[src/rtl/pll_lock_reset_sequencer.sv]
// PLL lock qualifier and ordered per-domain reset release sequencer.
// Optional lock-loss counter enabled by defining PLL_LOCK_LOSS_COUNTER_EN.
module pll_lock_reset_sequencer #(
    parameter int unsigned LOCK_STABLE_CYCLES  = 1000,
    parameter int unsigned RELEASE_STEP_CYCLES = 16,
    parameter int unsigned NUM_RESETS          = 3,
    parameter int unsigned LOCK_TIMEOUT_CYCLES = 500000,
    parameter int unsigned PLL_RST_CYCLES      = 10,
    parameter int unsigned CNT_W               = 20
`ifdef PLL_LOCK_LOSS_COUNTER_EN
    ,
    parameter int unsigned LOSS_CNT_W          = 8
`endif
) (
    input  logic                  clk,
    input  logic                  rst,
    input  logic                  pll_lock_in,
    output logic                  pll_rst_out,
    output logic [NUM_RESETS-1:0] domain_rst_out,
    output logic                  all_released,
    output logic [2:0]            state_out
`ifdef PLL_LOCK_LOSS_COUNTER_EN
    ,
    output logic [LOSS_CNT_W-1:0] loss_count
`endif
);

    typedef enum logic [2:0] {
        S_WAIT_LOCK = 3'd0,
        S_STABILIZE = 3'd1,
        S_RELEASE   = 3'd2,
        S_RUN       = 3'd3,
        S_LOST      = 3'd4,
        S_PLL_RST   = 3'd5
    } state_t;

    localparam logic [CNT_W-1:0] STAB_LAST    = CNT_W'(LOCK_STABLE_CYCLES - 1);
    localparam logic [CNT_W-1:0] STEP_LAST    = CNT_W'(RELEASE_STEP_CYCLES - 1);
    localparam logic [CNT_W-1:0] TIMEOUT_LAST = CNT_W'(LOCK_TIMEOUT_CYCLES - 1);
    localparam logic [CNT_W-1:0] PLLRST_LAST  = CNT_W'(PLL_RST_CYCLES - 1);

    state_t                  r_state;
    state_t                  w_state_nxt;
    logic [CNT_W-1:0]        r_cnt;
    logic [CNT_W-1:0]        w_cnt_nxt;
    logic                    r_sync1;
    logic                    r_sync2;
    logic                    w_lock_s;
    logic [NUM_RESETS-1:0]   r_domain_rst;
    logic [NUM_RESETS-1:0]   w_domain_rst_nxt;
    logic [NUM_RESETS-1:0]   w_dom_shift;
    logic                    r_pll_rst;
    logic                    w_pll_rst_nxt;
    logic                    r_all_released;
    logic                    w_all_released_nxt;

    assign w_lock_s = r_sync2;

    // Two-flop synchroniser for the asynchronous lock flag
    always_ff @(posedge clk) begin
        if (rst) begin
            r_sync1 <= 1'b0;
            r_sync2 <= 1'b0;
        end else begin
            r_sync1 <= pll_lock_in;
            r_sync2 <= r_sync1;
        end
    end

    always_ff @(posedge clk) begin
        if (rst) begin
            r_state        <= S_WAIT_LOCK;
            r_cnt          <= '0;
            r_domain_rst   <= '1;
            r_pll_rst      <= 1'b0;
            r_all_released <= 1'b0;
        end else begin
            r_state        <= w_state_nxt;
            r_cnt          <= w_cnt_nxt;
            r_domain_rst   <= w_domain_rst_nxt;
            r_pll_rst      <= w_pll_rst_nxt;
            r_all_released <= w_all_released_nxt;
        end
    end

    // Next state plus next values of the registered outputs; releases shift out from bit 0 upward
    always_comb begin
        w_state_nxt        = r_state;
        w_cnt_nxt          = r_cnt;
        w_domain_rst_nxt   = r_domain_rst;
        w_pll_rst_nxt      = 1'b0;
        w_all_released_nxt = 1'b0;
        w_dom_shift        = r_domain_rst << 1;

        case (r_state)
            S_WAIT_LOCK: begin
                w_domain_rst_nxt = '1;
                if (w_lock_s) begin
                    w_state_nxt = S_STABILIZE;
                    w_cnt_nxt   = '0;
                end else if (r_cnt == TIMEOUT_LAST) begin
                    w_state_nxt   = S_PLL_RST;
                    w_cnt_nxt     = '0;
                    w_pll_rst_nxt = 1'b1;
                end else begin
                    w_cnt_nxt = r_cnt + CNT_W'(1);
                end
            end
            S_STABILIZE: begin
                w_domain_rst_nxt = '1;
                if (!w_lock_s) begin
                    w_state_nxt = S_WAIT_LOCK;
                    w_cnt_nxt   = '0;
                end else if (r_cnt == STAB_LAST) begin
                    w_state_nxt      = S_RELEASE;
                    w_cnt_nxt        = '0;
                    w_domain_rst_nxt = w_dom_shift;
                end else begin
                    w_cnt_nxt = r_cnt + CNT_W'(1);
                end
            end
            S_RELEASE: begin
                if (!w_lock_s) begin
                    w_state_nxt      = S_LOST;
                    w_cnt_nxt        = '0;
                    w_domain_rst_nxt = '1;
                end else if (r_domain_rst == '0) begin
                    // Single-domain build: bit 0 already cleared on entry
                    w_state_nxt        = S_RUN;
                    w_cnt_nxt          = '0;
                    w_all_released_nxt = 1'b1;
                end else if (r_cnt == STEP_LAST) begin
                    w_cnt_nxt        = '0;
                    w_domain_rst_nxt = w_dom_shift;
                    if (w_dom_shift == '0) begin
                        w_state_nxt        = S_RUN;
                        w_all_released_nxt = 1'b1;
                    end
                end else begin
                    w_cnt_nxt = r_cnt + CNT_W'(1);
                end
            end
            S_RUN: begin
                if (!w_lock_s) begin
                    w_state_nxt      = S_LOST;
                    w_cnt_nxt        = '0;
                    w_domain_rst_nxt = '1;
                end else begin
                    w_all_released_nxt = 1'b1;
                end
            end
            S_LOST: begin
                w_state_nxt      = S_WAIT_LOCK;
                w_cnt_nxt        = '0;
                w_domain_rst_nxt = '1;
            end
            S_PLL_RST: begin
                w_domain_rst_nxt = '1;
                if (r_cnt == PLLRST_LAST) begin
                    w_state_nxt = S_WAIT_LOCK;
                    w_cnt_nxt   = '0;
                end else begin
                    w_pll_rst_nxt = 1'b1;
                    w_cnt_nxt     = r_cnt + CNT_W'(1);
                end
            end
            default: begin
                w_state_nxt      = S_WAIT_LOCK;
                w_cnt_nxt        = '0;
                w_domain_rst_nxt = '1;
            end
        endcase
    end

    assign pll_rst_out    = r_pll_rst;
    assign domain_rst_out = r_domain_rst;
    assign all_released   = r_all_released;
    assign state_out      = r_state;

`ifdef PLL_LOCK_LOSS_COUNTER_EN
    logic [LOSS_CNT_W-1:0] r_loss_cnt;

    // Saturating count of entries into LOST
    always_ff @(posedge clk) begin
        if (rst) begin
            r_loss_cnt <= '0;
        end else if ((w_state_nxt == S_LOST) && (r_loss_cnt != '1)) begin
            r_loss_cnt <= r_loss_cnt + LOSS_CNT_W'(1);
        end
    end

    assign loss_count = r_loss_cnt;
`endif

endmodule

[config.mk]
export PLATFORM = ihp-sg13g2
export DESIGN_NAME = pll_lock_reset_sequencer
export DESIGN_NICKNAME = d
export VERILOG_FILES = /design/src/rtl/pll_lock_reset_sequencer.sv
export SDC_FILE = /design/constraint.sdc
export NUM_CORES = 1
export LEC_CHECK = 0
export BUFFER_PORTS_ARGS = -buffer_cell sg13g2_buf_1
export CAP_MARGIN = 20
export CORE_ASPECT_RATIO = 0.75
export CORE_MARGIN = 20
export CORE_UTILIZATION = 60
export CTS_CLUSTER_SIZE = 6
export DETAILED_ROUTE_END_ITERATION = 7
export PLACE_DENSITY = 0.81
export SLEW_MARGIN = 20
export SYNTH_ARGS = -nofsm -noshare
export SYNTH_HDL_FRONTEND = slang
export SYNTH_SLANG_ARGS = --single-unit
[constraint.sdc]
create_clock -name clk -period 1.5 [get_ports clk]
set_input_delay 0.45 -clock clk [delete_from_list [all_inputs] [get_ports clk]]
set_output_delay 0.45 -clock clk [all_outputs]
set_load 0.05 [all_outputs]
==> out/results.txt, run 1 <==
The clock transition at the registers of the reported paths is 0.04 ns. The number of levels the H-tree was split into is 3, and the required time of the critical path is 1.60 ns. For the normalized max-slew margin, the log shows 84.9%. The tools report the violation count after the first detailed-routing iteration as 152. In the final timing run, aggregate negative setup slack is 0 ns.

TritonCTS built the clock tree. Post-synthesis instance area: 3140 µm². Main combinational cell family by area after synthesis: simple AND/OR/NAND/NOR gates. During tapcell insertion the tool placed 0 well taps. After detailed routing, the total wire length is 5.51 mm.

The logs give 0 for the number of antenna violations at the first check in global routing and 9 for the pin count of the biggest net entering global routing. Dividing the detail-routed wire length by the instance count gives 21.7 µm. The total inserted antenna cells came out at 0. Top cell type by total area after synthesis: sg13g2_dfrbpq_1.

Summing the areas of all and, or, nand and nor instances in the mapped netlist gives 34.9% of the synthesized area. Once the floorplan was initialized, standard cells occupied 66.7% of the core. Kind of capture point of the worst setup path: a flop. The HPWL after detailed placement is 4.24 mm.

The flip-flop and latch count after synthesis is 30, and the number of iterations in the first detailed-routing pass is 4. The number of global-route vias before repair was 1611; the complex-gate fraction of the synthesized area was 5.66%. The run gives 0 as the number of antenna-violating nets in the routed design.

Registers take 1470 µm². After detailed routing, the Metal4 layer carries 347 µm of wire. The Metal2 wire length was 2.66 mm. The region available for standard cell placement spans 4710 µm². The routability congestion estimate from global placement came out at 0.484. In this run the worst path has a maximum fanout of 4. The routed design could run at a clock period as short as 1.39 ns. The detailed-routed wire length on Metal3 is 2.50 mm, and the TritonCTS buffer count is 9. The floorplan step defined a die boundary enclosing 12700 µm². The slowest cell on the critical path is sg13g2_dfrbpq_1. Among the stages of the critical path, the cell type that occurs most often is sg13g2_nand4_1. The flow ran to the end, and the final reports show no timing, DRC or antenna violations. The layout net count is 257, and the delay contributed by the slowest stage of the critical path is 0.25 ns. The tools report the clock skew as 0.00424 ns.

The first global-routing pass estimated 9.46 mm of wire. The insertion delay to the later sink of the worst-skew pair is 0.22 ns, and the tightest hold margin is 0.272 ns. In this run the static leakage power is 80.1 nW.

The maximum operating frequency came out at 720 MHz. The count of final max-slew check failures came out at 0. By area the synthesized netlist is led by sg13g2_dfrbpq_1, sg13g2_nor2_1, sg13g2_xor2_1.

The global-route congestion overflow total is 0, and the layout-stage area growth over the synthesis result is 15.7%. The cts-stage hold buffer count is 0, and the proportion of synthesized chip area in sequential cells is 46.8%. The worst setup path is launched from a flop. The max-fanout violation count is 0. A synthesized cell averages 16.2 µm². Worst slack after detailed placement: 0.0323 ns. Classification of the worst-slack hold path: reg -> reg. The y dimension of the die came out at 103 µm.

The signal on the critical path passes through and4_2 > nand4_1 > o21ai_1 > nand4_1 > nor4_1 > nand2b_1. In the synthesized netlist, the number of instances is 194. The number of buffer cells added on primary ports came out at 10.

The run gives 4.83 mV as the worst vdd rail ir drop. During I/O placement, the number of pins put on the boundary was 11. Routed via count divided by cell count: 6.13. Setup repair after global routing left no endpoint under its margin. The share of the cycle needed by the critical path after routing was 92.6%. The cell sitting at the root of the clock tree is a sg13g2_buf_4. The die extent in x is 124 µm, and the total via count after detailed routing is 1556.

The number of filler instances in the final layout is 216, and the number of maximum-capacitance violations is 0. The number of clock sinks seen by CTS was 30; the portion of netlist area occupied by mux cells was 1.16%. The run gives 1 as the number of synthesis warnings. Area share of the leading cell type in the synthesized netlist: 46.8%. Critical path start-end classification: reg -> reg. Across every metal layer, demand over resource in global routing totals 6.63%. The run gives 15 as the row count. The maximum buffer depth of the clock tree is 2, and the power per cell area is 543 nW/µm². The xor and xnor fraction of the mapped netlist area came out at 8.32%. At the pin with the least slew margin, the transition time is 0.378 ns. Power comes to 1.97 mW. For the worst setup path, the data arrival time is 1.49 ns.

Setup violations remaining at the end of the flow were counted as 0. The number of hold-slack violations in the final timing report was 0; the DRC violation count after routing was 0. The worst path meets setup with 0.110 ns of slack. The share of layout cells above drive strength 1 works out to 8.66%. Unique cell type count in the Yosys netlist: 34.

In the final layout, the multi-input gates occupy 1570 µm².
[sequential cells by signal (all words and copies together) (netlist names)]
register and flops:
state_out 3, r_sync2 1, domain_rst_out 3, all_released 1
r_cnt 20, r_sync1 1, pll_rst_out 1
[timing repair]
action	4_1_cts	5_1_grt
setup buffers	0	4
gates resized for setup	0	1
endpoints found under the setup margin	0	7
[kinds of logic after synthesis]
| group | count (synthesis) |
|---|---|
| flops | 30 |
| other cells | 1 |
| buf+inv | 12 |
| xor+xnor | 18 |
| compound gates | 18 |
| mux | 2 |
| simple gates | 113 |
[Yosys cell counts, drive strengths merged]
master,count
a21o,2
a21oi,9
a221oi,1
a22oi,1
and2,4
and3,1
and4,4
buf,5
dfrbpq,30
inv,7
mux2,2
nand2,14
nand2b,8
nand3,11
nand3b,1
nand4,7
nor2,28
nor2b,5
nor3,10
nor4,12
o21ai,5
or2,5
or3,2
or4,1
tiehi,1
xnor2,7
xor2,11
[area by class of cell]
class                           count  area share (%)
Timing Repair Buffer               25            5.30
Tie cell                           30            6.00
Clock inverter                      2           0.300
Sequential cell                    30            40.5
Multi-Input combinational cell    151            43.2
Clock buffer                        9            3.60
Inverter                            7            1.05
[report_power, final]
group | switching [mW] | total [mW] | internal (mW)
Sequential | 0.0440 | 1.18 | 1.13
Clock | 0.197 | 0.420 | 0.223
Combinational | 0.240 | 0.374 | 0.134
[metal layers]
layer   part of all wire, %  up-vias  global-route usage (%)
Metal4                  6.3        0                   0.481
Metal5                    0        -                       0
Metal3                   45       64                    10.5
Metal1                    -      790                       -
Metal2                   48      702                    16.3
[final timing paths]
path	from	to	slack, ns	cells past startpoint
worst max-delay path	r_cnt[17]$_SDFFE_PP0P_	state_out[2]$_SDFFE_PP0P_	0.11	6
worst min register to register	r_sync1$_SDFF_PP0_	r_sync2$_SDFF_PP0_	0.27	1
worst max register to register	r_cnt[17]$_SDFFE_PP0P_	state_out[2]$_SDFFE_PP0P_	0.11	6
worst min-delay path	r_sync1$_SDFF_PP0_	r_sync2$_SDFF_PP0_	0.27	1
[worst max-delay path: cells and delay by family (launching register included)]
family | cells | cell delay [ns]
simple gates | 5 | 0.86
flops | 1 | 0.25
compound gates | 1 | 0.17
[layout by cell type (no fill, tap or decap)]
master | Yosys | routed
sg13g2_buf_1 | 3 | 22
sg13g2_inv_1 | 7 | 9
sg13g2_a22oi_1 | 1 | 1
sg13g2_dfrbpq_1 | 30 | 29
sg13g2_nor3_2 | 1 | 1
sg13g2_nor4_2 | 5 | 5
sg13g2_and4_1 | 3 | 3
sg13g2_xor2_1 | 11 | 11
sg13g2_a21o_1 | 2 | 2
sg13g2_nor2_2 | 1 | 1
sg13g2_or2_1 | 4 | 4
sg13g2_xnor2_1 | 7 | 7
sg13g2_dfrbpq_2 | 0 | 1
sg13g2_buf_2 | 1 | 2
sg13g2_nor2_1 | 27 | 27
sg13g2_nand2b_1 | 8 | 8
sg13g2_mux2_1 | 2 | 2
sg13g2_nor3_1 | 9 | 9
sg13g2_a21oi_1 | 9 | 9
sg13g2_nand3b_1 | 1 | 1
sg13g2_or4_1 | 1 | 1
sg13g2_and2_1 | 4 | 4
sg13g2_and4_2 | 1 | 1
sg13g2_nor2b_1 | 5 | 5
sg13g2_tiehi | 1 | 30
sg13g2_nor4_1 | 7 | 7
sg13g2_or2_2 | 1 | 1
sg13g2_nand2_1 | 14 | 14
sg13g2_nand4_1 | 7 | 7
sg13g2_buf_4 | 0 | 10
sg13g2_o21ai_1 | 5 | 5
sg13g2_a221oi_1 | 1 | 1
sg13g2_or3_1 | 2 | 2
sg13g2_nand3_1 | 11 | 11
sg13g2_and3_1 | 1 | 1
[stage by stage]
| stage | instance area [µm²] | util (%) | instances |
|---|---|---|---|
| floorplan | 3350 | - | 223 |
| CTS | 3590 | 76.3 | 250 |
| global route | 3630 | 77.1 | 254 |
| detailed placement | 3450 | 73.3 | 239 |
| finish | 3630 | 77.1 | 254 |
| global placement | 3450 | 73.3 | 239 |
Note: power is estimated with default switching activity, not from simulation.
==> run 2: changes to the inputs <==
--- a/config.mk
+++ b/config.mk
@@ -12,6 +12,7 @@
 export CORE_UTILIZATION = 60
 export CTS_CLUSTER_SIZE = 6
 export DETAILED_ROUTE_END_ITERATION = 7
+export MAX_ROUTING_LAYER = Metal4
 export PLACE_DENSITY = 0.81
 export SLEW_MARGIN = 20
 export SYNTH_ARGS = -nofsm -noshare
==> out/results.txt, run 2 (same netlist as run 1, synthesis figures left out) <==
The flip-flop count of the largest register, all copies and words added is 20 (unchanged). The die extent in x works out to 124 µm (unchanged). Wire length on Metal4: 362 µm (+4.3%). Pin count of the biggest net entering global routing: 9 (unchanged). The global-route congestion overflow total was 0 (unchanged). The number of hold-slack violations in the final timing report is 0 (unchanged).

Clock transition at the registers of the reported paths: 0.04 ns (about the same). The logs give 12700 µm² (unchanged) for the area enclosed by the die boundary and 9.26% (+2.6 points) for the total track usage. Startpoint type of the worst setup path: a flop. The starting utilization of the core area is 66.7% (unchanged), and the routed via count divided by cell count is 6.06 (-1.0%). The run gives 15 (unchanged) as the row count. Arrival time at the worst endpoint: 1.49 ns (about the same).

Master cell of the clock root buffer: sg13g2_buf_4. The register with the most flip-flops was r_cnt. The normalized max-slew margin is 85.0% (about the same), and the number of buffer cells added on primary ports is 10 (unchanged).

The power per cell area is 542 nW/µm² (-0.24%), and the placeable core region is 4710 µm² (unchanged). The clock skew was 0.00375 ns (-0.000488 ns). The tightest hold margin is 0.272 ns (-0.000515 ns), and the total inserted antenna cells is 0 (unchanged).

Kind of capture point of the worst setup path: a flop. The HPWL reported at the end of detailed placement came out at 4.24 mm (unchanged). For the number of clock sinks seen by CTS, the log shows 30 (unchanged).

The tools report the maximum buffer depth of the clock tree as 2 (unchanged). The maximum operating frequency is 719 MHz (-0.11%). The wire length after detailed routing is 5.49 mm (-0.24%). The transition time at the pin with the least slew margin works out to 0.376 ns (-0.00147 ns).

The routing layer with the top usage in global route was Metal2. The number of global-route vias before repair was 1617 (+0.37%); the final setup violation count was 0 (unchanged). For the required time of the critical path, the log shows 1.60 ns (about the same).

The run gives 11 (unchanged) as the number of top-level pins. The share of layout cells above drive strength 1 came out at 9.06% (+0.39 points). The library cell used most frequently in the layout, excluding fill and tap cells, is sg13g2_tiehi.

The tools report the Metal2 wire length as 2.65 mm (-0.23%). The total power of the final layout is 1.97 mW (-0.19%). Classification of the worst-slack hold path: reg -> reg.

The leakage power is 80.5 nW (+0.56%). The number of tap cells inserted was 0 (unchanged). In this run the worst setup path begins at r_cnt[17]$_SDFFE_PP0P_. For the count of final max-slew check failures, the log shows 0 (unchanged). TritonCTS built the clock tree. The tools report the routability congestion estimate from global placement as 0.583 (+20%). The shortest clock period the worst path allows after layout came out at 1.39 ns (+0.00157 ns). The detailed-routed wire length on Metal3 was 2.48 mm (-0.88%). The tools report the worst vdd rail ir drop as 4.67 mV (-3.4%). The max-fanout violation count is 0 (unchanged). The run gives 77.1% (about the same) as the share of the core filled with cells in the final layout. The run gives 0.22 ns (about the same) as the insertion delay to the later sink of the worst-skew pair.

The number of levels the H-tree was split into is 3 (unchanged), and the global-route Metal4 utilization is 0.407% (-0.074 points). The logs give 0 (unchanged) for the cts-stage hold buffer count and 0 (unchanged) for the number of maximum-capacitance violations. For the first-pass GRT wire length, the log shows 9.51 mm (+0.54%). The layout-stage area growth over the synthesis result was 15.7% (about the same).

The DRC violation count after routing was 0 (unchanged). The source of the worst register-to-register timing path was r_cnt[17]$_SDFFE_PP0P_. For the Metal3 layer usage reported by global route, the log shows 10.5% (unchanged). The run gives 1540 (-1.0%) as the total via count after detailed routing. The violation count after the first detailed-routing iteration is 115 (-24%). The logs give 257 (unchanged) for the layout net count and 9 (unchanged) for the TritonCTS buffer count.

The y dimension of the die works out to 103 µm (unchanged). Global-route track usage on Metal2: 16.5% (+0.15 points). The number of iterations in the first detailed-routing pass is 4 (unchanged). The maximum fanout along the worst path was 4 (unchanged); the number of antenna violations at the first check in global routing was 0 (unchanged). The flow ran to the end, and the final reports show no timing, DRC or antenna violations.

Share of the cycle needed by the critical path after routing: 92.7% (+0.10 points). In this run the most critical hold path is launched from r_sync1$_SDFF_PP0_. The top cell types in the final layout, fill and taps aside, are sg13g2_tiehi, sg13g2_dfrbpq_1, sg13g2_nor2_1, sg13g2_buf_1, sg13g2_nand2_1. The number of antenna-violating nets in the routed design is 0 (unchanged).

The critical path start-end classification was reg -> reg. The post-detailed-route wirelength per cell came out at 21.6 µm (-0.24%).
-- run 2: cell count changes in the layout (fill, tap and decap cells not counted) --
cell | before | now
sg13g2_buf_1 | 22 | 21
sg13g2_buf_2 | 2 | 3
-- run 2: through the flow --
step | setup TNS [ns] | worst slack, ns | instances | cell area, µm²
global placement | 0 | 0.126 | 239 | 3450
floorplan | 0 | 0.0663 | 223 | 3350
detailed placement | 0 | 0.0323 | 239 | 3450
CTS | 0 | 0.0135 | 250 | 3590
global route | -0.0191 | -0.0191 | 254 | 3630
finish | 0 | 0.109 | 254 | 3630
-- run 2: layout make-up --
| type | instances | area (µm²) |
|---|---|---|
| Timing Repair Buffer | 25 | 194 |
| Inverter | 7 | 38.1 |
| Clock inverter | 2 | 10.9 |
| Clock buffer | 9 | 131 |
| Tie cell | 30 | 218 |
| Sequential cell | 30 | 1470 |
| Fill cell | 212 | 1080 |
| Multi-Input combinational cell | 151 | 1570 |
-- run 2: path summary, 6_finish.rpt --
check                                   end  slack (ns)  cells after the start
setup reg to reg  state_out[2]$_SDFFE_PP0P_        0.11                      7
hold reg to reg          r_sync2$_SDFF_PP0_        0.27                      1
hold / removal           r_sync2$_SDFF_PP0_        0.27                      1
setup / recovery  state_out[2]$_SDFFE_PP0P_        0.11                      7
-- run 2: what timing repair did --
action                                 in CTS  in global routing
setup endpoints to repair                   0                  8
resized for setup                           0                  1
endpoints found under the hold margin       0                  0
setup buffers                               0                  4
-- run 2: per-layer routing --
| layer | vias to the layer above | part of all wire, % |
|---|---|---|
| Metal1 | 788 | - |
| Metal2 | 681 | 48 |
| Metal3 | 71 | 45 |
| Metal4 | 0 | 6.6 |
| Metal5 | - | 0 |
-- run 2: report_power, final --
part	switching, mW	total, mW	internal, mW
Clock	0.197	0.420	0.223
Sequential	0.0436	1.18	1.13
Combinational	0.237	0.370	0.134
-- run 2: worst max-delay path, stage by stage, from the launching register on --
cell and delay [ns]:
sg13g2_dfrbpq_1 0.25, sg13g2_and4_2 0.22, sg13g2_nand4_1 0.11, sg13g2_buf_2 0.12, sg13g2_o21ai_1 0.12, sg13g2_nand4_1 0.16, sg13g2_nor4_1 0.17, sg13g2_nand2b_1 0.11
==> run 3: changes to the inputs <==
--- a/config.mk
+++ b/config.mk
@@ -9,11 +9,11 @@
 export CAP_MARGIN = 20
 export CORE_ASPECT_RATIO = 0.75
 export CORE_MARGIN = 20
-export CORE_UTILIZATION = 60
+export CORE_UTILIZATION = 55
 export CTS_CLUSTER_SIZE = 6
 export DETAILED_ROUTE_END_ITERATION = 7
 export MAX_ROUTING_LAYER = Metal4
-export PLACE_DENSITY = 0.81
+export PLACE_DENSITY = 0.75
 export SLEW_MARGIN = 20
 export SYNTH_ARGS = -nofsm -noshare
 export SYNTH_HDL_FRONTEND = slang
==> out/results.txt, run 3 (same netlist as run 1, synthesis figures left out) <==
For the number of maximum-capacitance violations, the log shows 0 (unchanged). Register with the most flip-flops: r_cnt. Setup repair after global routing left no endpoint under its margin. The flip-flop count of the largest register, all copies and words added works out to 20 (unchanged). TritonCTS built the clock tree. The share of layout cells above drive strength 1 works out to 7.42% (-1.6 points).

The Metal2 wire length was 2.74 mm (+3.4%); the maximum fanout along the worst path was 5 (+1). The tools report the detailed-routed wire length on Metal3 as 2.47 mm (-0.28%). The number of levels the H-tree was split into was 3 (unchanged); the shortest clock period the worst path allows after layout was 1.39 ns (-0.0000970 ns).

The transition time at the pin with the least slew margin was 0.392 ns (+0.0152 ns). The master cell of the clock root buffer was sg13g2_buf_4. The normalized max-slew margin is 84.4% (-0.60 points), and the maximum operating frequency is 719 MHz (about the same). Clock transition at the registers of the reported paths: 0.04 ns (about the same).

The tools report the TritonCTS buffer count as 9 (unchanged). The starting utilization of the core area came out at 59.7% (-6.9 points). The die extent in x was 127 µm (+3.0%). STA classifies the critical path endpoint as a flop. The internal portion of total power came out at 1.49 mW (about the same).

The fraction of power spent switching nets was 24.1% (-0.12 points); the DRC violation count after routing was 0 (unchanged). The logs give 8.81 mm (-7.3%) for the first-pass GRT wire length and 1519 (-6.1%) for the number of global-route vias before repair. The number of hold-slack violations in the final timing report was 0 (unchanged); the HPWL reported at the end of detailed placement was 4.17 mm (-1.6%). The share of the core filled with cells in the final layout is 69.2% (-8.0 points).

The tools report the switching power as 474 µW (-0.71%). The number of buffer cells added on primary ports is 10 (unchanged), and the power per cell area is 541 nW/µm² (-0.26%). The run gives 77 (-33%) as the violation count after the first detailed-routing iteration. The routed via count divided by cell count is 5.88 (-3.0%).

The total inserted antenna cells was 0 (unchanged); the insertion delay to the later sink of the worst-skew pair was 0.22 ns (about the same). The tools report the routability congestion estimate from global placement as 0.567 (-2.6%). The layout-stage area growth over the synthesis result is 15.8% (about the same). The logic gate share of total power was 19.3% (+0.5 points); the pin count of the biggest net entering global routing was 9 (unchanged).

The flow ran to the end, and the final reports show no timing, DRC or antenna violations. For the row count, the log shows 16 (+1). Leaving out fill and tap cells, the most frequent cells in the layout are sg13g2_dfrbpq_1, sg13g2_tiehi, sg13g2_nor2_1, sg13g2_buf_1, sg13g2_nand2_1. Number of iterations in the first detailed-routing pass: 4 (unchanged). The classification of the worst-slack hold path was reg -> reg. The run gives 30 (unchanged) as the number of clock sinks seen by CTS. The run gives 0.11 ns (about the same) as the register-to-register setup slack.

For the wire length on Metal4, the log shows 206 µm (-43%). The worst hold path terminates at r_sync2$_SDFF_PP0_. The number of antenna violations at the first check in global routing was 0 (unchanged). The share of total power in the clock network is 20.7% (-0.6 points). Share of the cycle needed by the critical path after routing: 92.7% (about the same).

The wire length after detailed routing was 5.42 mm (-1.3%); the y dimension of the die was 105 µm (+2.7%). The required time of the critical path was 1.60 ns (about the same). The total track usage was 8.41% (-0.85 points); the count of final max-slew check failures was 0 (unchanged). The startpoint type of the worst setup path was a flop.

The maximum buffer depth of the clock tree was 2 (unchanged). The run gives 60.1% (+0.2 points) as the sequential cell fraction of total power. The count of cells along the worst hold path was 1 (unchanged). The leakage power came out at 112 nW (+39%). The total via count after detailed routing is 1505 (-2.3%), and the post-detailed-route wirelength per cell is 21.2 µm (-2.1%). The startpoint identified for the worst register-to-register timing path is r_cnt[5]$_SDFFE_PP0P_. The tools report the number of tap cells inserted as 0 (unchanged). The cell count of the worst reg-to-reg path came out at 6 (-1). For the clock skew, the log shows 0.00678 ns (+0.00303 ns). The arrival time at the worst endpoint was 1.49 ns (about the same). In this run the most critical hold path is launched from r_sync1$_SDFF_PP0_.

The max-fanout violation count was 0 (unchanged). The tools report the total negative slack for setup checks as 0 ns (unchanged). The logs give 11 (unchanged) for the number of top-level pins and 5.36 mV (+15%) for the worst vdd rail ir drop. The run gives 0 (unchanged) as the global-route congestion overflow total. The area enclosed by the die boundary is 13400 µm² (+5.8%).

The reg-to-reg endpoint is state_out[2]$_SDFFE_PP0P_. The placeable core region is 5250 µm² (+12%). The logs give 0 (unchanged) for the final setup violation count and 0 (unchanged) for the number of antenna-violating nets in the routed design. By startpoint and endpoint, the worst setup path is classified as reg -> reg. The layout net count came out at 259 (+0.78%).
-- run 3: cell types whose count changed in the layout (fill, tap and decap cells not counted), sizes merged --
cell	delta
buf	+2
-- run 3: how the worst max path moves through the flow --
| stage | startpoint | endpoint | slack [ns] | cells after the start |
|---|---|---|---|---|
| finish | r_cnt[5]$_SDFFE_PP0P_ | state_out[2]$_SDFFE_PP0P_ | 0.11 | 6 |
| global route | r_cnt[15]$_SDFFE_PP0P_ | state_out[2]$_SDFFE_PP0P_ | 0.01 | 7 |
| CTS | r_cnt[7]$_SDFFE_PP0P_ | r_cnt[18]$_SDFFE_PP0P_ | 0.06 | 6 |
| detailed placement | r_cnt[7]$_SDFFE_PP0P_ | r_cnt[18]$_SDFFE_PP0P_ | 0.07 | 6 |
| global placement | r_cnt[5]$_SDFFE_PP0P_ | state_out[2]$_SDFFE_PP0P_ | 0.12 | 6 |
| floorplan | state_out[2]$_SDFFE_PP0P_ | r_cnt[18]$_SDFFE_PP0P_ | 0.07 | 7 |
-- run 3: worst max-delay path, cell delays in order (launching register included) --
cell	delay, ns
sg13g2_dfrbpq_1	0.22
sg13g2_nor4_2	0.23
sg13g2_nand4_1	0.19
sg13g2_o21ai_1	0.17
sg13g2_nand4_1	0.18
sg13g2_nor4_1	0.18
sg13g2_nand2b_1	0.10
-- run 3: layout make-up --
type,count,area (µm²)
Clock buffer,9,131
Clock inverter,2,10.9
Fill cell,277,1620
Inverter,7,38.1
Multi-Input combinational cell,151,1570
Sequential cell,30,1470
Tie cell,30,218
Timing Repair Buffer,27,198
-- run 3: power groups by stage --
stage               combinational (mW)  sequential [mW]  clock [mW]
floorplan                        0.276             1.21           0
detailed placement               0.365             1.19           0
CTS                              0.366             1.18       0.419
global route                     0.416             1.18       0.455
finish                           0.379             1.18       0.406
global placement                 0.359             1.19           0
-- run 3: metal layers --
| metal | track usage [%] | vias to the layer above | part of all wire [%] |
|---|---|---|---|
| Metal3 | 10.0 | 41 | 46 |
| Metal2 | 14.7 | 669 | 51 |
| Metal1 | - | 795 | - |
| Metal4 | 0 | 0 | 3.8 |
| Metal5 | - | - | 0 |
-- run 3: per-stage QoR --
step / power [mW] / hold slack (ns) / cells / cell area (µm²) / setup slack, ns
2_1_floorplan: 1.48 / 0.246 / 223 / 3350 / 0.0663
3_3_place_gp: 1.55 / 0.253 / 239 / 3450 / 0.123
3_5_place_dp: 1.56 / 0.273 / 239 / 3450 / 0.0743
4_1_cts: 1.97 / 0.283 / 250 / 3590 / 0.0566
5_1_grt: 2.06 / 0.291 / 256 / 3630 / 0.0116
6_report: 1.96 / 0.278 / 256 / 3630 / 0.109
-- run 3: what timing repair did --
action	CTS	global route
setup endpoints to repair	0	6
setup buffers	0	6
hold buffers	0	0
gates resized for setup	0	0
